<file path="src/rtl/core_pkg.sv">
// Shared constants and types for the pipelined RISC-V core front end.
package core_pkg;

  localparam int unsigned PC_W_DEF         = 8;
  localparam logic [31:0] CORE_NOP_INST    = 32'h0000_0013;  // addi x0,x0,0
  localparam logic [31:0] CORE_EBREAK_INST = 32'h0010_0073;

  typedef enum logic {
    RUN  = 1'b0,
    HALT = 1'b1
  } fetch_state_t;

endpackage

</file>
<file path="src/rtl/if_id_reg.sv">
// IF/ID pipeline register: rst > clear (bubble) > hold > load.
module if_id_reg
  import core_pkg::*;
#(
  parameter int unsigned PC_W     = PC_W_DEF,
  parameter logic [31:0] NOP_INST = CORE_NOP_INST
) (
  input  logic            clk,
  input  logic            rst,
  input  logic            en,
  input  logic            clr,
  input  logic [31:0]     in_inst,
  input  logic [PC_W-1:0] in_pc,
  input  logic [PC_W-1:0] in_pcp4,
  output logic [31:0]     id_inst,
  output logic [PC_W-1:0] id_pc,
  output logic [PC_W-1:0] id_pcp4,
  output logic            id_valid
);

  logic [31:0]     inst_q,  inst_d;
  logic [PC_W-1:0] pc_q,    pc_d;
  logic [PC_W-1:0] pcp4_q,  pcp4_d;
  logic            valid_q, valid_d;

  // NOTE: every output of this block gets a default first, so no path leaves it unassigned and no latch is inferred.
  always_comb begin
    inst_d  = inst_q;
    pc_d    = pc_q;
    pcp4_d  = pcp4_q;
    valid_d = valid_q;
    if (clr) begin
      // A bubble keeps the old PC fields; only the word and valid change.
      inst_d  = NOP_INST;
      valid_d = 1'b0;
    end else if (en) begin
      inst_d  = in_inst;
      pc_d    = in_pc;
      pcp4_d  = in_pcp4;
      valid_d = 1'b1;
    end
  end

  // NOTE: state registers use non-blocking assignments so every flop samples pre-edge values.
  always_ff @(posedge clk) begin
    if (rst) begin
      inst_q  <= NOP_INST;
      pc_q    <= '0;
      pcp4_q  <= '0;
      valid_q <= 1'b0;
    end else begin
      inst_q  <= inst_d;
      pc_q    <= pc_d;
      pcp4_q  <= pcp4_d;
      valid_q <= valid_d;
    end
  end

  assign id_inst  = inst_q;
  assign id_pc    = pc_q;
  assign id_pcp4  = pcp4_q;
  assign id_valid = valid_q;

endmodule

</file>
<file path="src/rtl/if_stage.sv">
// Instruction fetch stage: owns the PC and RUN/HALT control, feeds the IF/ID register.
module if_stage
  import core_pkg::*;
#(
  parameter int unsigned     PC_W     = PC_W_DEF,
  parameter logic [PC_W-1:0] RESET_PC = '0,
  parameter logic [31:0]     NOP_INST = CORE_NOP_INST
) (
  input  logic            clk,
  input  logic            rst,
  input  logic            stall,
  input  logic            redirect,
  input  logic [PC_W-1:0] redirect_target,
  output logic [PC_W-1:0] imem_addr,
  input  logic [31:0]     imem_rdata,
  output logic [31:0]     id_inst,
  output logic [PC_W-1:0] id_pc,
  output logic [PC_W-1:0] id_pcp4,
  output logic            id_valid,
  output logic            halted
);

  localparam logic [PC_W-1:0] PC_INC = PC_W'(4);

  logic [PC_W-1:0] pc_q, pc_d;
  fetch_state_t    state_q, state_d;
  logic [PC_W-1:0] pc_plus4;
  logic [PC_W-1:0] target_aligned;
  logic            ifid_en;
  logic            ifid_clr;
  logic            unused_tgt_lsb;

  assign pc_plus4       = pc_q + PC_INC;
  assign target_aligned = {redirect_target[PC_W-1:2], 2'b00};
  assign unused_tgt_lsb = ^redirect_target[1:0];

  always_comb begin
    pc_d     = pc_q;
    state_d  = state_q;
    ifid_en  = 1'b0;
    ifid_clr = 1'b0;
    unique case (state_q)
      RUN: begin
        if (redirect) begin
          pc_d     = target_aligned;
          ifid_clr = 1'b1;
        end else if (!stall) begin
          ifid_en = 1'b1;
          // EBREAK still goes to decode, but the PC parks on it.
          if (imem_rdata == CORE_EBREAK_INST) state_d = HALT;
          else                                pc_d    = pc_plus4;
        end
      end
      HALT: begin
        if (redirect) begin
          state_d  = RUN;
          pc_d     = target_aligned;
          ifid_clr = 1'b1;
        end else if (!stall) begin
          ifid_clr = 1'b1;
        end
      end
      default: state_d = RUN;
    endcase
  end

  always_ff @(posedge clk) begin
    if (rst) begin
      pc_q    <= RESET_PC;
      state_q <= RUN;
    end else begin
      pc_q    <= pc_d;
      state_q <= state_d;
    end
  end

  if_id_reg #(
    .PC_W     (PC_W),
    .NOP_INST (NOP_INST)
  ) u_if_id_reg (
    .clk      (clk),
    .rst      (rst),
    .en       (ifid_en),
    .clr      (ifid_clr),
    .in_inst  (imem_rdata),
    .in_pc    (pc_q),
    .in_pcp4  (pc_plus4),
    .id_inst  (id_inst),
    .id_pc    (id_pc),
    .id_pcp4  (id_pcp4),
    .id_valid (id_valid)
  );

  assign imem_addr = pc_q;
  assign halted    = (state_q == HALT);

endmodule

</file>
<file path="config.mk">
export PLATFORM = ihp-sg13g2
export DESIGN_NAME = if_stage
export DESIGN_NICKNAME = d
export VERILOG_FILES = /design/src/rtl/core_pkg.sv /design/src/rtl/if_id_reg.sv /design/src/rtl/if_stage.sv
export SDC_FILE = /design/constraint.sdc
export NUM_CORES = 1
export LEC_CHECK = 0
export ABC_AREA = 1
export BUFFER_PORTS_ARGS = -buffer_cell sg13g2_buf_4
export CAP_MARGIN = 20
export CORE_UTILIZATION = 46
export CTS_CLUSTER_SIZE = 7
export DETAILED_ROUTE_END_ITERATION = 10
export PLACE_DENSITY = 0.87
export SLEW_MARGIN = 20
export SYNTH_ARGS = -nofsm -noshare
export SYNTH_HDL_FRONTEND = slang
export SYNTH_SLANG_ARGS = --single-unit
</file>
<file path="constraint.sdc">
create_clock -name clk -period 1.1 [get_ports clk]
set_clock_uncertainty 0.15 [all_clocks]
set_input_delay 0.055 -clock clk [delete_from_list [all_inputs] [get_ports clk]]
set_output_delay 0.055 -clock clk [all_outputs]
set_load 0.05 [all_outputs]
</file>
==> results of run 1 <==
## power by group
| part | internal, mW | total (mW) | switching (mW) |
|---|---|---|---|
| registers | 2.63 | 2.66 | 0.0314 |
| clock network | 0.344 | 0.782 | 0.438 |
| logic | 0.363 | 0.756 | 0.393 |
| total | 3.34 | 4.20 | 0.862 |
## sequential cells by signal, summed over array words and instances (netlist names)
| signal | count |
|---|---|
| halted | 1 |
| imem_addr | 6 |
| u_if_id_reg.id_inst | 32 |
| u_if_id_reg.id_pc | 6 |
| u_if_id_reg.id_pcp4 | 6 |
| u_if_id_reg.id_valid | 1 |
## per-layer routing
| layer | part of all wire (%) | wire (um) | track usage [%] |
|---|---|---|---|
| Metal2 | 58 | 7194 | 24.34 |
| Metal3 | 38 | 4667 | 11.55 |
| Metal4 | 3.7 | 456 | 0.2449 |
| Metal5 | 0 | 0 | 0 |
## final cells by class
| class | count | area [sq um] |
|---|---|---|
| Clock inverter | 4 | 21.77 |
| Tie cell | 58 | 420.9 |
| Sequential cell | 52 | 2555 |
| Clock buffer | 12 | 152.4 |
| Timing Repair Buffer | 178 | 2660 |
| Fill cell | 393 | 2223 |
| Multi-Input combinational cell | 188 | 1695 |
| Inverter | 43 | 274.0 |
## logic make-up (layout without fill, tap and decap cells)
family | after synthesis | after routing
flops | 52 | 52
other cells | 2 | 58
compound gates | 80 | 80
simple gates | 105 | 105
xor+xnor | 3 | 3
buf+inv | 63 | 237
## what timing repair did
item / in CTS / in global routing
setup buffers: 1 / 6
pin swaps: 2 / 14
endpoints found under the setup margin: 6 / 45
hold endpoints to repair: 45 / 0
resized for setup: 4 / 43
hold buffers: 41 / 0
## worst min path at each step
stage | start | endpoint | slack [ps] | depth (start not counted)
after global routing | stall | u_if_id_reg.id_pcp4[7]$_SDFFE_PP0P_ | 30 | 5
after global placement | imem_rdata[3] | u_if_id_reg.id_inst[3]$_SDFFE_PP0P_ | 70 | 3
after floorplan | imem_rdata[3] | u_if_id_reg.id_inst[3]$_SDFFE_PP0P_ | 3 | 2
after CTS | rst | u_if_id_reg.id_valid$_SDFFE_PP0P_ | -10 | 5
final | stall | u_if_id_reg.id_pcp4[7]$_SDFFE_PP0P_ | 30 | 5
after detailed placement | imem_rdata[19] | u_if_id_reg.id_inst[19]$_SDFFE_PP0P_ | 70 | 3
## stage by stage
step                instance area [sq um]  TNS (ps)
global route                         7778    -493.1
floorplan                            5206    -542.6
finish                               7778    -90.06
global placement                     6601    -46.35
CTS                                  7461    -18.23
detailed placement                   6601    -191.4
## cells in the final DEF (no fill, tap or decap)
| cell | count |
|---|---|
| buf_4 | 104 |
| tiehi | 52 |
| dfrbpq_1 | 48 |
| nand2_1 | 44 |
| a21oi_1 | 42 |
| dlygate4sd3_1 | 41 |
| o21ai_1 | 35 |
| inv_1 | 33 |
| buf_1 | 24 |
| nor2_1 | 16 |
| inv_2 | 12 |
| nor2_2 | 11 |
| nand3_1 | 11 |
| nand2_2 | 11 |
| buf_8 | 11 |
| buf_2 | 7 |
| tielo | 6 |
| nor2b_1 | 5 |
| nor2b_2 | 5 |
| dfrbpq_2 | 4 |
| a21oi_2 | 3 |
| buf_16 | 3 |
| xnor2_1 | 2 |
| inv_4 | 1 |
| inv_8 | 1 |
| nor3_1 | 1 |
| xor2_1 | 1 |
| nor3_2 | 1 |
## worst max-delay path, stage by stage, from the launching register on
cell and delay [ps]:
dfrbpq_2 200, nand2_2 70, nor2_2 90, nand2_2 70, buf_1 80, o21ai_1 110, nand3_1 110, nand2_1 80
nor2_2 40, nor2_2 40
==> results.sh, run 1 <==
export IMPL_outcome="finished with violations"
export IMPL_violations="negative setup slack"
export IMPL_grt_pass1_wl_mm=18.38
export IMPL_synthMostInstantiatedCell="dfrbpq_1"
export IMPL_r2r_cells=9
export IMPL_stdcell_count=535
export IMPL_synth_comb_area_leader="simple AND/OR/NAND/NOR gates"
export IMPL_slew_headroom_pct=93.79
export IMPL_cts_path_max_buffers=2
export IMPL_final_nets=574
export IMPL_die_area_sq_um=18790
export IMPL_drtPass1Iterations=4
export IMPL_synth_top_area_share_pct=53.16
export IMPL_netlist_top_cells_area="dfrbpq_1 53%, a21oi_1 8.3%, nand2_1 7.7%"
export IMPL_synth_compound_area_share_pct=15.26
export IMPL_dp_hpwl_mm=8.729
export IMPL_antenna_found_initial=0
export IMPL_grt_pass1_vias=2726
export IMPL_dp_cells=471
export IMPL_grt_overflow_total=0
export IMPL_crit_arrival_ps=1110
export IMPL_powerDensity_nw_per_um2=539.6
export IMPL_r2r_start="imem_addr[2]$_SDFFE_PP0P_"
export IMPL_clockRootBuffer="buf_4"
export IMPL_tightest_slew_ps=155.8
export IMPL_drt_iter0_drc=129
export IMPL_yosys_warnings=1
export IMPL_drc=0
export IMPL_coreArea_sq_um=10000
export IMPL_wl_mm=12.32
export IMPL_drv_cap=0
export IMPL_rows=26
export IMPL_antenna_cells=0
export IMPL_synth_simple_gate_area_share_pct=17.83
export IMPL_layout_drive_gt1_share_pct=32.52
export IMPL_grt_util_all_layers_pct=8.608
export IMPL_worstSkewPairLatency_ps=230
export IMPL_ios=102
export IMPL_drv_slew=0
export IMPL_ant_nets=0
export IMPL_power_leakage_nw=220.3
export IMPL_final_util_pct=77.78
export IMPL_yosys_most_used_dff="dfrbpq_1"
export IMPL_gp_congestion=0.5225
export IMPL_crit_start="imem_addr[2]$_SDFFE_PP0P_"
export IMPL_crit_type="flip-flop to flip-flop"
export IMPL_post_route_period_util_pct=104.1
export IMPL_via_per_inst=5.000
export IMPL_yosysTopAreaCell="dfrbpq_1"
export IMPL_rsz0062_at_grt="true"
export IMPL_min_period_ps=1146
export IMPL_dieHeight_um=137.1
export IMPL_synthTopCellsByCount="52 x dfrbpq_1, 51 x nand2_1, 44 x a21oi_1"
export IMPL_vdd_drop_max_v=0.006124
export IMPL_cts_inserted_buffers=9
export IMPL_start_util_pct=47.91
export IMPL_die_w_um=137.1
export IMPL_final_hold_violation_count=0
export IMPL_setup_violations_final=2
export IMPL_grt_max_degree=9
export IMPL_crit_fanout=3
export IMPL_synth_area_sq_um=4792
export IMPL_fmax_mhz=872.9
export IMPL_ff2ff_setup_slack_ps=-50
export IMPL_cp_start_kind="flip-flop"
export IMPL_setup_ws_ps=-45.55
export IMPL_syn_inst=305
export IMPL_crit_end="imem_addr[7]$_SDFFE_PP0P_"
export IMPL_yosysSeqAreaShare_pct=53.16
export IMPL_synth_cell_types=25
export IMPL_clock_sinks=52
export IMPL_dr_total_vias=2675
export IMPL_ys_seq_elements=52
export IMPL_r2r_end="imem_addr[7]$_SDFFE_PP0P_"
export IMPL_holdWs_ps=33.19
export IMPL_dpl_worst_slack_ps=-32.10
export IMPL_end_kind="flip-flop"
export IMPL_area_growth_pct=62.32
export IMPL_synth_xor_area_share_pct=0.9087
export IMPL_tapCellCount=0
export IMPL_tritoncts="done"
export IMPL_clk_pin_slew_ps=60
export IMPL_port_buffers=93
export IMPL_cts_htree_levels=3
export IMPL_synthMuxAreaShare_pct=0
export IMPL_p_total_mw=4.197
export IMPL_worstPathRequired_ps=1060
export IMPL_drv_fanout=0
export IMPL_synth_area_per_cell_sq_um=15.71
export IMPL_hold_path_class="primary input to flip-flop"
export IMPL_avgRoutedWirePerCell_um=23.03
Note: power is estimated with default switching activity, not from simulation.
==> inputs of run 2 (changes only) <==
Settings changed: CORE_UTILIZATION 46 to 40, HOLD_SLACK_MARGIN set to 0.06, PLACE_DENSITY 0.87 to 0.78.
Clock period 1.1 ns to 1 ns, I/O delays scaled along.
==> results.sh, run 2 (synthesis results as in run 1) <==
export IMPL_clockRootBuffer="buf_4"
export IMPL_avgRoutedWirePerCell_um=21.48
export IMPL_tritoncts="done"
export IMPL_dp_hpwl_mm=9.052
export IMPL_cp_start_kind="flip-flop"
export IMPL_drv_cap=0
export IMPL_wl_mm=12.35
export IMPL_r2r_start="halted$_SDFF_PP0_"
export IMPL_dieHeight_um=144.5
export IMPL_dr_total_vias=2717
export IMPL_layout_common_cells="106 x buf_4, 52 x tiehi, 51 x buf_1, 47 x dfrbpq_1, 45 x nand2_1"
export IMPL_r2r_end="u_if_id_reg.id_inst[8]$_SDFFE_PP0P_"
export IMPL_violations="negative hold slack, negative setup slack"
export IMPL_setup_violations_final=45
export IMPL_netSwitchingPower_mw=0.9549
export IMPL_clk_pin_slew_ps=50
export IMPL_final_nets=614
export IMPL_dpl_worst_slack_ps=-143.6
export IMPL_crit_fanout=8
export IMPL_grt_pass1_vias=2871
export IMPL_grt_max_degree=9
export IMPL_r2r_cells=8
export IMPL_crit_start="halted$_SDFF_PP0_"
export IMPL_outcome="finished with violations"
export IMPL_drt_iter0_drc=147
export IMPL_intPower_mw=3.719
export IMPL_coreArea_sq_um=11530
export IMPL_start_util_pct=41.55
export IMPL_gp_congestion=0.5276
export IMPL_drv_slew=0
export IMPL_ff2ff_setup_slack_ps=-70
export IMPL_drv_fanout=0
export IMPL_power_leakage_nw=280.7
export IMPL_antenna_cells=0
export IMPL_cts_inserted_buffers=9
export IMPL_power_frac_seq_pct=62.6
export IMPL_rows=28
export IMPL_crit_arrival_ps=1020
export IMPL_grt_overflow_total=0
export IMPL_antenna_found_initial=0
export IMPL_switching_share_pct=20.43
export IMPL_pwr_share_clk_pct=18.3
export IMPL_crit_type="flip-flop to flip-flop"
export IMPL_slew_headroom_pct=91.71
export IMPL_drtPass1Iterations=4
export IMPL_tapCellCount=0
export IMPL_fmax_mhz=934.5
export IMPL_combPwrFrac_pct=19.0
export IMPL_worstSkewPairLatency_ps=230
export IMPL_hold_end="halted$_SDFF_PP0_"
export IMPL_stdcell_count=575
export IMPL_end_kind="flip-flop"
export IMPL_post_route_period_util_pct=107.0
export IMPL_setup_ws_ps=-70.12
export IMPL_cts_path_max_buffers=2
export IMPL_final_hold_violation_count=1
export IMPL_hold_depth=4
export IMPL_ios=102
export IMPL_largest_reg_flops=32
export IMPL_cts_htree_levels=3
export IMPL_vdd_drop_max_v=0.01359
export IMPL_worstPathRequired_ps=950
export IMPL_ant_nets=0
export IMPL_nFillCells=545
export IMPL_layout_drive_gt1_share_pct=32.70
export IMPL_port_buffers=93
export IMPL_hold_path_class="primary input to flip-flop"
export IMPL_via_per_inst=4.725
export IMPL_dp_cells=511
export IMPL_grt_pass1_wl_mm=19.17
export IMPL_grt_util_all_layers_pct=8.034
export IMPL_hold_start="stall"
export IMPL_clock_sinks=52
export IMPL_tightest_slew_ps=207.9
export IMPL_holdWs_ps=-68.04
export IMPL_die_area_sq_um=20870
export IMPL_area_growth_pct=71.53
export IMPL_powerDensity_nw_per_um2=568.7
export IMPL_die_w_um=144.5
export IMPL_drc=0
export IMPL_rsz0062_at_grt="true"
export IMPL_final_common_cell="buf_4"
export IMPL_min_period_ps=1070
[run 2: changes by cell type in the layout (fill, tap and decap cells not counted), sizes merged]
cell / change
dlygate4sd2: +2
buf: +40
dlygate4sd3: -2
[run 2: worst max path at each step]
| stage | to | slack (ps) | depth (start not counted) |
|---|---|---|---|
| 3_3_place_gp | imem_addr[5]$_SDFFE_PP0P_ | -120 | 10 |
| 6_report | u_if_id_reg.id_inst[8]$_SDFFE_PP0P_ | -70 | 8 |
| 3_5_place_dp | imem_addr[2]$_SDFFE_PP0P_ | -140 | 10 |
| 4_1_cts | u_if_id_reg.id_inst[22]$_SDFFE_PP0P_ | -60 | 7 |
| 2_1_floorplan | u_if_id_reg.id_pcp4[7]$_SDFFE_PP0P_ | -130 | 7 |
| 5_1_grt | u_if_id_reg.id_inst[8]$_SDFFE_PP0P_ | -140 | 8 |
[run 2: timing repair]
action / in CTS / in global routing
pin swaps: 1 / 7
setup endpoints to repair: 40 / 52
resized for setup: 22 / 34
hold buffers: 41 / 1
setup buffers: 4 / 5
endpoints found under the hold margin: 47 / 2
gates cloned: 0 / 0
[run 2: final cells by class]
type | instances | area (sq um) | share of cell area, %
Timing Repair Buffer | 218 | 3097 | 37.68
Sequential cell | 52 | 2556 | 31.10
Clock inverter | 4 | 21.77 | 0.2649
Inverter | 43 | 275.8 | 3.355
Tie cell | 58 | 420.9 | 5.121
Clock buffer | 12 | 152.4 | 1.854
Multi-Input combinational cell | 188 | 1695 | 20.62
[run 2: layer usage]
layer / vias to the layer above / global-route usage, % / wire (um)
Metal5: - / 0 / 0
Metal4: 0 / 0.2410 / 379
Metal3: 58 / 10.94 / 4690
Metal1: 1479 / - / -
Metal2: 1180 / 22.46 / 7281
[run 2: worst max-delay path: stages, from the launching register on]
cell      delay (ps)
dfrbpq_2         190
nor2_2            80
inv_4             40
nor2_2            70
buf_8            100
buf_8             80
buf_1             70
o21ai_1           70
a21oi_1           80
[run 2: through the flow]
step | power [mW] | cell area (sq um) | util, % | setup TNS [ps]
floorplan | 3.366 | 5207 | - | -5086
global placement | 3.662 | 6984 | 60.56 | -1250
detailed placement | 3.677 | 6984 | 60.56 | -2643
CTS | 4.634 | 7967 | 69.08 | -1535
global route | 4.846 | 8219 | 71.27 | -3841
finish | 4.674 | 8219 | 71.27 | -886.8
[run 2: power groups by stage]
stage / Sequential (mW) / Combinational [mW] / Clock (mW)
floorplan: 3.10 / 0.267 / 0
global placement: 2.97 / 0.696 / 0
detailed placement: 2.97 / 0.709 / 0
CTS: 2.93 / 0.829 / 0.878
global route: 2.93 / 0.951 / 0.966
finish: 2.93 / 0.890 / 0.856
==> inputs of run 3 (changes only) <==
Settings changed: PLACE_DENSITY 0.78 to 0.7.
==> results.sh, run 3 (synthesis results as in run 1) <==
export IMPL_r2r_cells=7
export IMPL_coreArea_sq_um=11530
export IMPL_cts_htree_levels=3
export IMPL_ff2ff_setup_slack_ps=-80
export IMPL_grt_pass1_wl_mm=18.81
export IMPL_drt_iter0_drc=153
export IMPL_grt_util_all_layers_pct=7.916
export IMPL_crit_start="rst"
export IMPL_ant_nets=0
export IMPL_cts_inserted_buffers=9
export IMPL_end_kind="flip-flop"
export IMPL_drv_slew=0
export IMPL_dr_total_vias=2721
export IMPL_tightest_slew_ps=172.4
export IMPL_rsz0062_at_grt="true"
export IMPL_drv_cap=0
export IMPL_crit_type="primary input to flip-flop"
export IMPL_vdd_drop_max_v=0.005914
export IMPL_drv_fanout=0
export IMPL_post_route_period_util_pct=108.8
export IMPL_grt_overflow_total=0
export IMPL_holdWs_ps=90.97
export IMPL_start_util_pct=41.55
export IMPL_clockRootBuffer="buf_4"
export IMPL_layout_drive_gt1_share_pct=32.01
export IMPL_drc=0
export IMPL_fmax_mhz=919.3
export IMPL_via_per_inst=4.708
export IMPL_final_common_cell="buf_4"
export IMPL_port_buffers=93
export IMPL_violations="negative setup slack"
export IMPL_drtPass1Iterations=4
export IMPL_wirelength_metal2_mm=7.113
export IMPL_dp_hpwl_mm=8.929
export IMPL_nFillCells=542
export IMPL_layout_common_cells="105 x buf_4, 60 x buf_1, 52 x tiehi, 47 x dfrbpq_1, 42 x nand2_1"
export IMPL_die_w_um=144.5
export IMPL_metal4_length_um=373
export IMPL_antenna_cells=0
export IMPL_min_period_ps=1088
export IMPL_tritoncts="done"
export IMPL_powerDensity_nw_per_um2=560.9
export IMPL_die_area_sq_um=20870
export IMPL_worstPathRequired_ps=950
export IMPL_grt_max_degree=9
export IMPL_crit_arrival_ps=1040
export IMPL_metal3_length_mm=4.616
export IMPL_wl_mm=12.10
export IMPL_final_hold_violation_count=0
export IMPL_slew_headroom_pct=93.12
export IMPL_hold_path_class="primary input to flip-flop"
export IMPL_rows=28
export IMPL_antenna_found_initial=0
export IMPL_clock_sinks=52
export IMPL_grt_pass1_vias=2822
export IMPL_final_nets=618
export IMPL_setup_ws_ps=-87.84
export IMPL_power_leakage_nw=278.7
export IMPL_avgRoutedWirePerCell_um=20.94
export IMPL_cts_path_max_buffers=2
export IMPL_r2r_end="imem_addr[5]$_SDFFE_PP0P_"
export IMPL_area_growth_pct=73.76
export IMPL_gp_congestion=0.5223
export IMPL_dpl_worst_slack_ps=-210.0
export IMPL_hold_start="stall"
export IMPL_dieHeight_um=144.5
export IMPL_largest_reg_flops=32
export IMPL_worstSkewPairLatency_ps=230
export IMPL_ios=102
export IMPL_cp_start_kind="primary input"
export IMPL_outcome="finished with violations"
export IMPL_crit_fanout=8
export IMPL_r2r_start="imem_addr[3]$_SDFFE_PP0P_"
export IMPL_top_layer="Metal4"
export IMPL_setup_violations_final=49
export IMPL_crit_end="u_if_id_reg.id_inst[28]$_SDFFE_PP0P_"
export IMPL_tapCellCount=0
export IMPL_clk_pin_slew_ps=50
-- run 3: cell types whose count changed in the layout (fill, tap and decap cells not counted), sizes merged --
cell         before  now
buf             189  191
dlygate4sd3      39   41
dlygate4sd2       2    1
-- run 3: critical path: stages --
cell and delay (ps):
buf_4 60, dlygate4sd3_1 390, nor2_1 70, inv_1 60
a21oi_2 70, buf_8 100, buf_8 80, o21ai_1 60
a21oi_1 90
-- run 3: per-layer routing --
metal / vias to the layer above / track usage [%]
Metal5: - / 0
Metal1: 1494 / -
Metal2: 1162 / 22.15
Metal3: 65 / 10.73
Metal4: 0 / 0.2848
-- run 3: through the flow --
stage | std cells | utilization (%) | area, sq um | TNS [ps] | total power [mW]
floorplan | 361 | - | 5207 | -5086 | 3.366
detailed placement | 510 | 60.45 | 6971 | -2979 | 3.675
global placement | 509 | 60.38 | 6964 | -1027 | 3.661
CTS | 577 | 71.48 | 8243 | -2831 | 4.662
global route | 578 | 72.20 | 8326 | -4950 | 4.843
finish | 578 | 72.20 | 8326 | -2113 | 4.671
-- run 3: what timing repair did --
item,CTS,global route
setup endpoints to repair,49,51
setup buffers,12,1
hold buffers,41,2
endpoints found under the hold margin,51,17
gates resized for setup,39,15
pin swaps,17,9
-- run 3: layout make-up --
class | instances | area, sq um | share of cell area [%]
Timing Repair Buffer | 222 | 3192 | 38.33
Sequential cell | 52 | 2556 | 30.70
Multi-Input combinational cell | 188 | 1716 | 20.61
Tie cell | 58 | 420.9 | 5.056
Inverter | 43 | 274.0 | 3.290
Clock buffer | 11 | 145.2 | 1.743
Clock inverter | 4 | 21.77 | 0.2615
-- run 3: how the worst min path moves through the flow --
| stage | end | slack (ps) | cells after the start |
|---|---|---|---|
| 5_1_grt | u_if_id_reg.id_pcp4[7]$_SDFFE_PP0P_ | 70 | 5 |
| 3_5_place_dp | u_if_id_reg.id_inst[20]$_SDFFE_PP0P_ | 70 | 3 |
| 4_1_cts | u_if_id_reg.id_pcp4[7]$_SDFFE_PP0P_ | 60 | 5 |
| 6_report | u_if_id_reg.id_pcp4[7]$_SDFFE_PP0P_ | 90 | 5 |
| 3_3_place_gp | u_if_id_reg.id_inst[20]$_SDFFE_PP0P_ | 70 | 3 |
| 2_1_floorplan | u_if_id_reg.id_inst[3]$_SDFFE_PP0P_ | -2 | 2 |
-- run 3: power by group --
group / total (mW) / switching, mW / internal (mW)
registers: 2.93 / 0.0360 / 2.89
logic: 0.909 / 0.443 / 0.466
clock network: 0.832 / 0.466 / 0.367
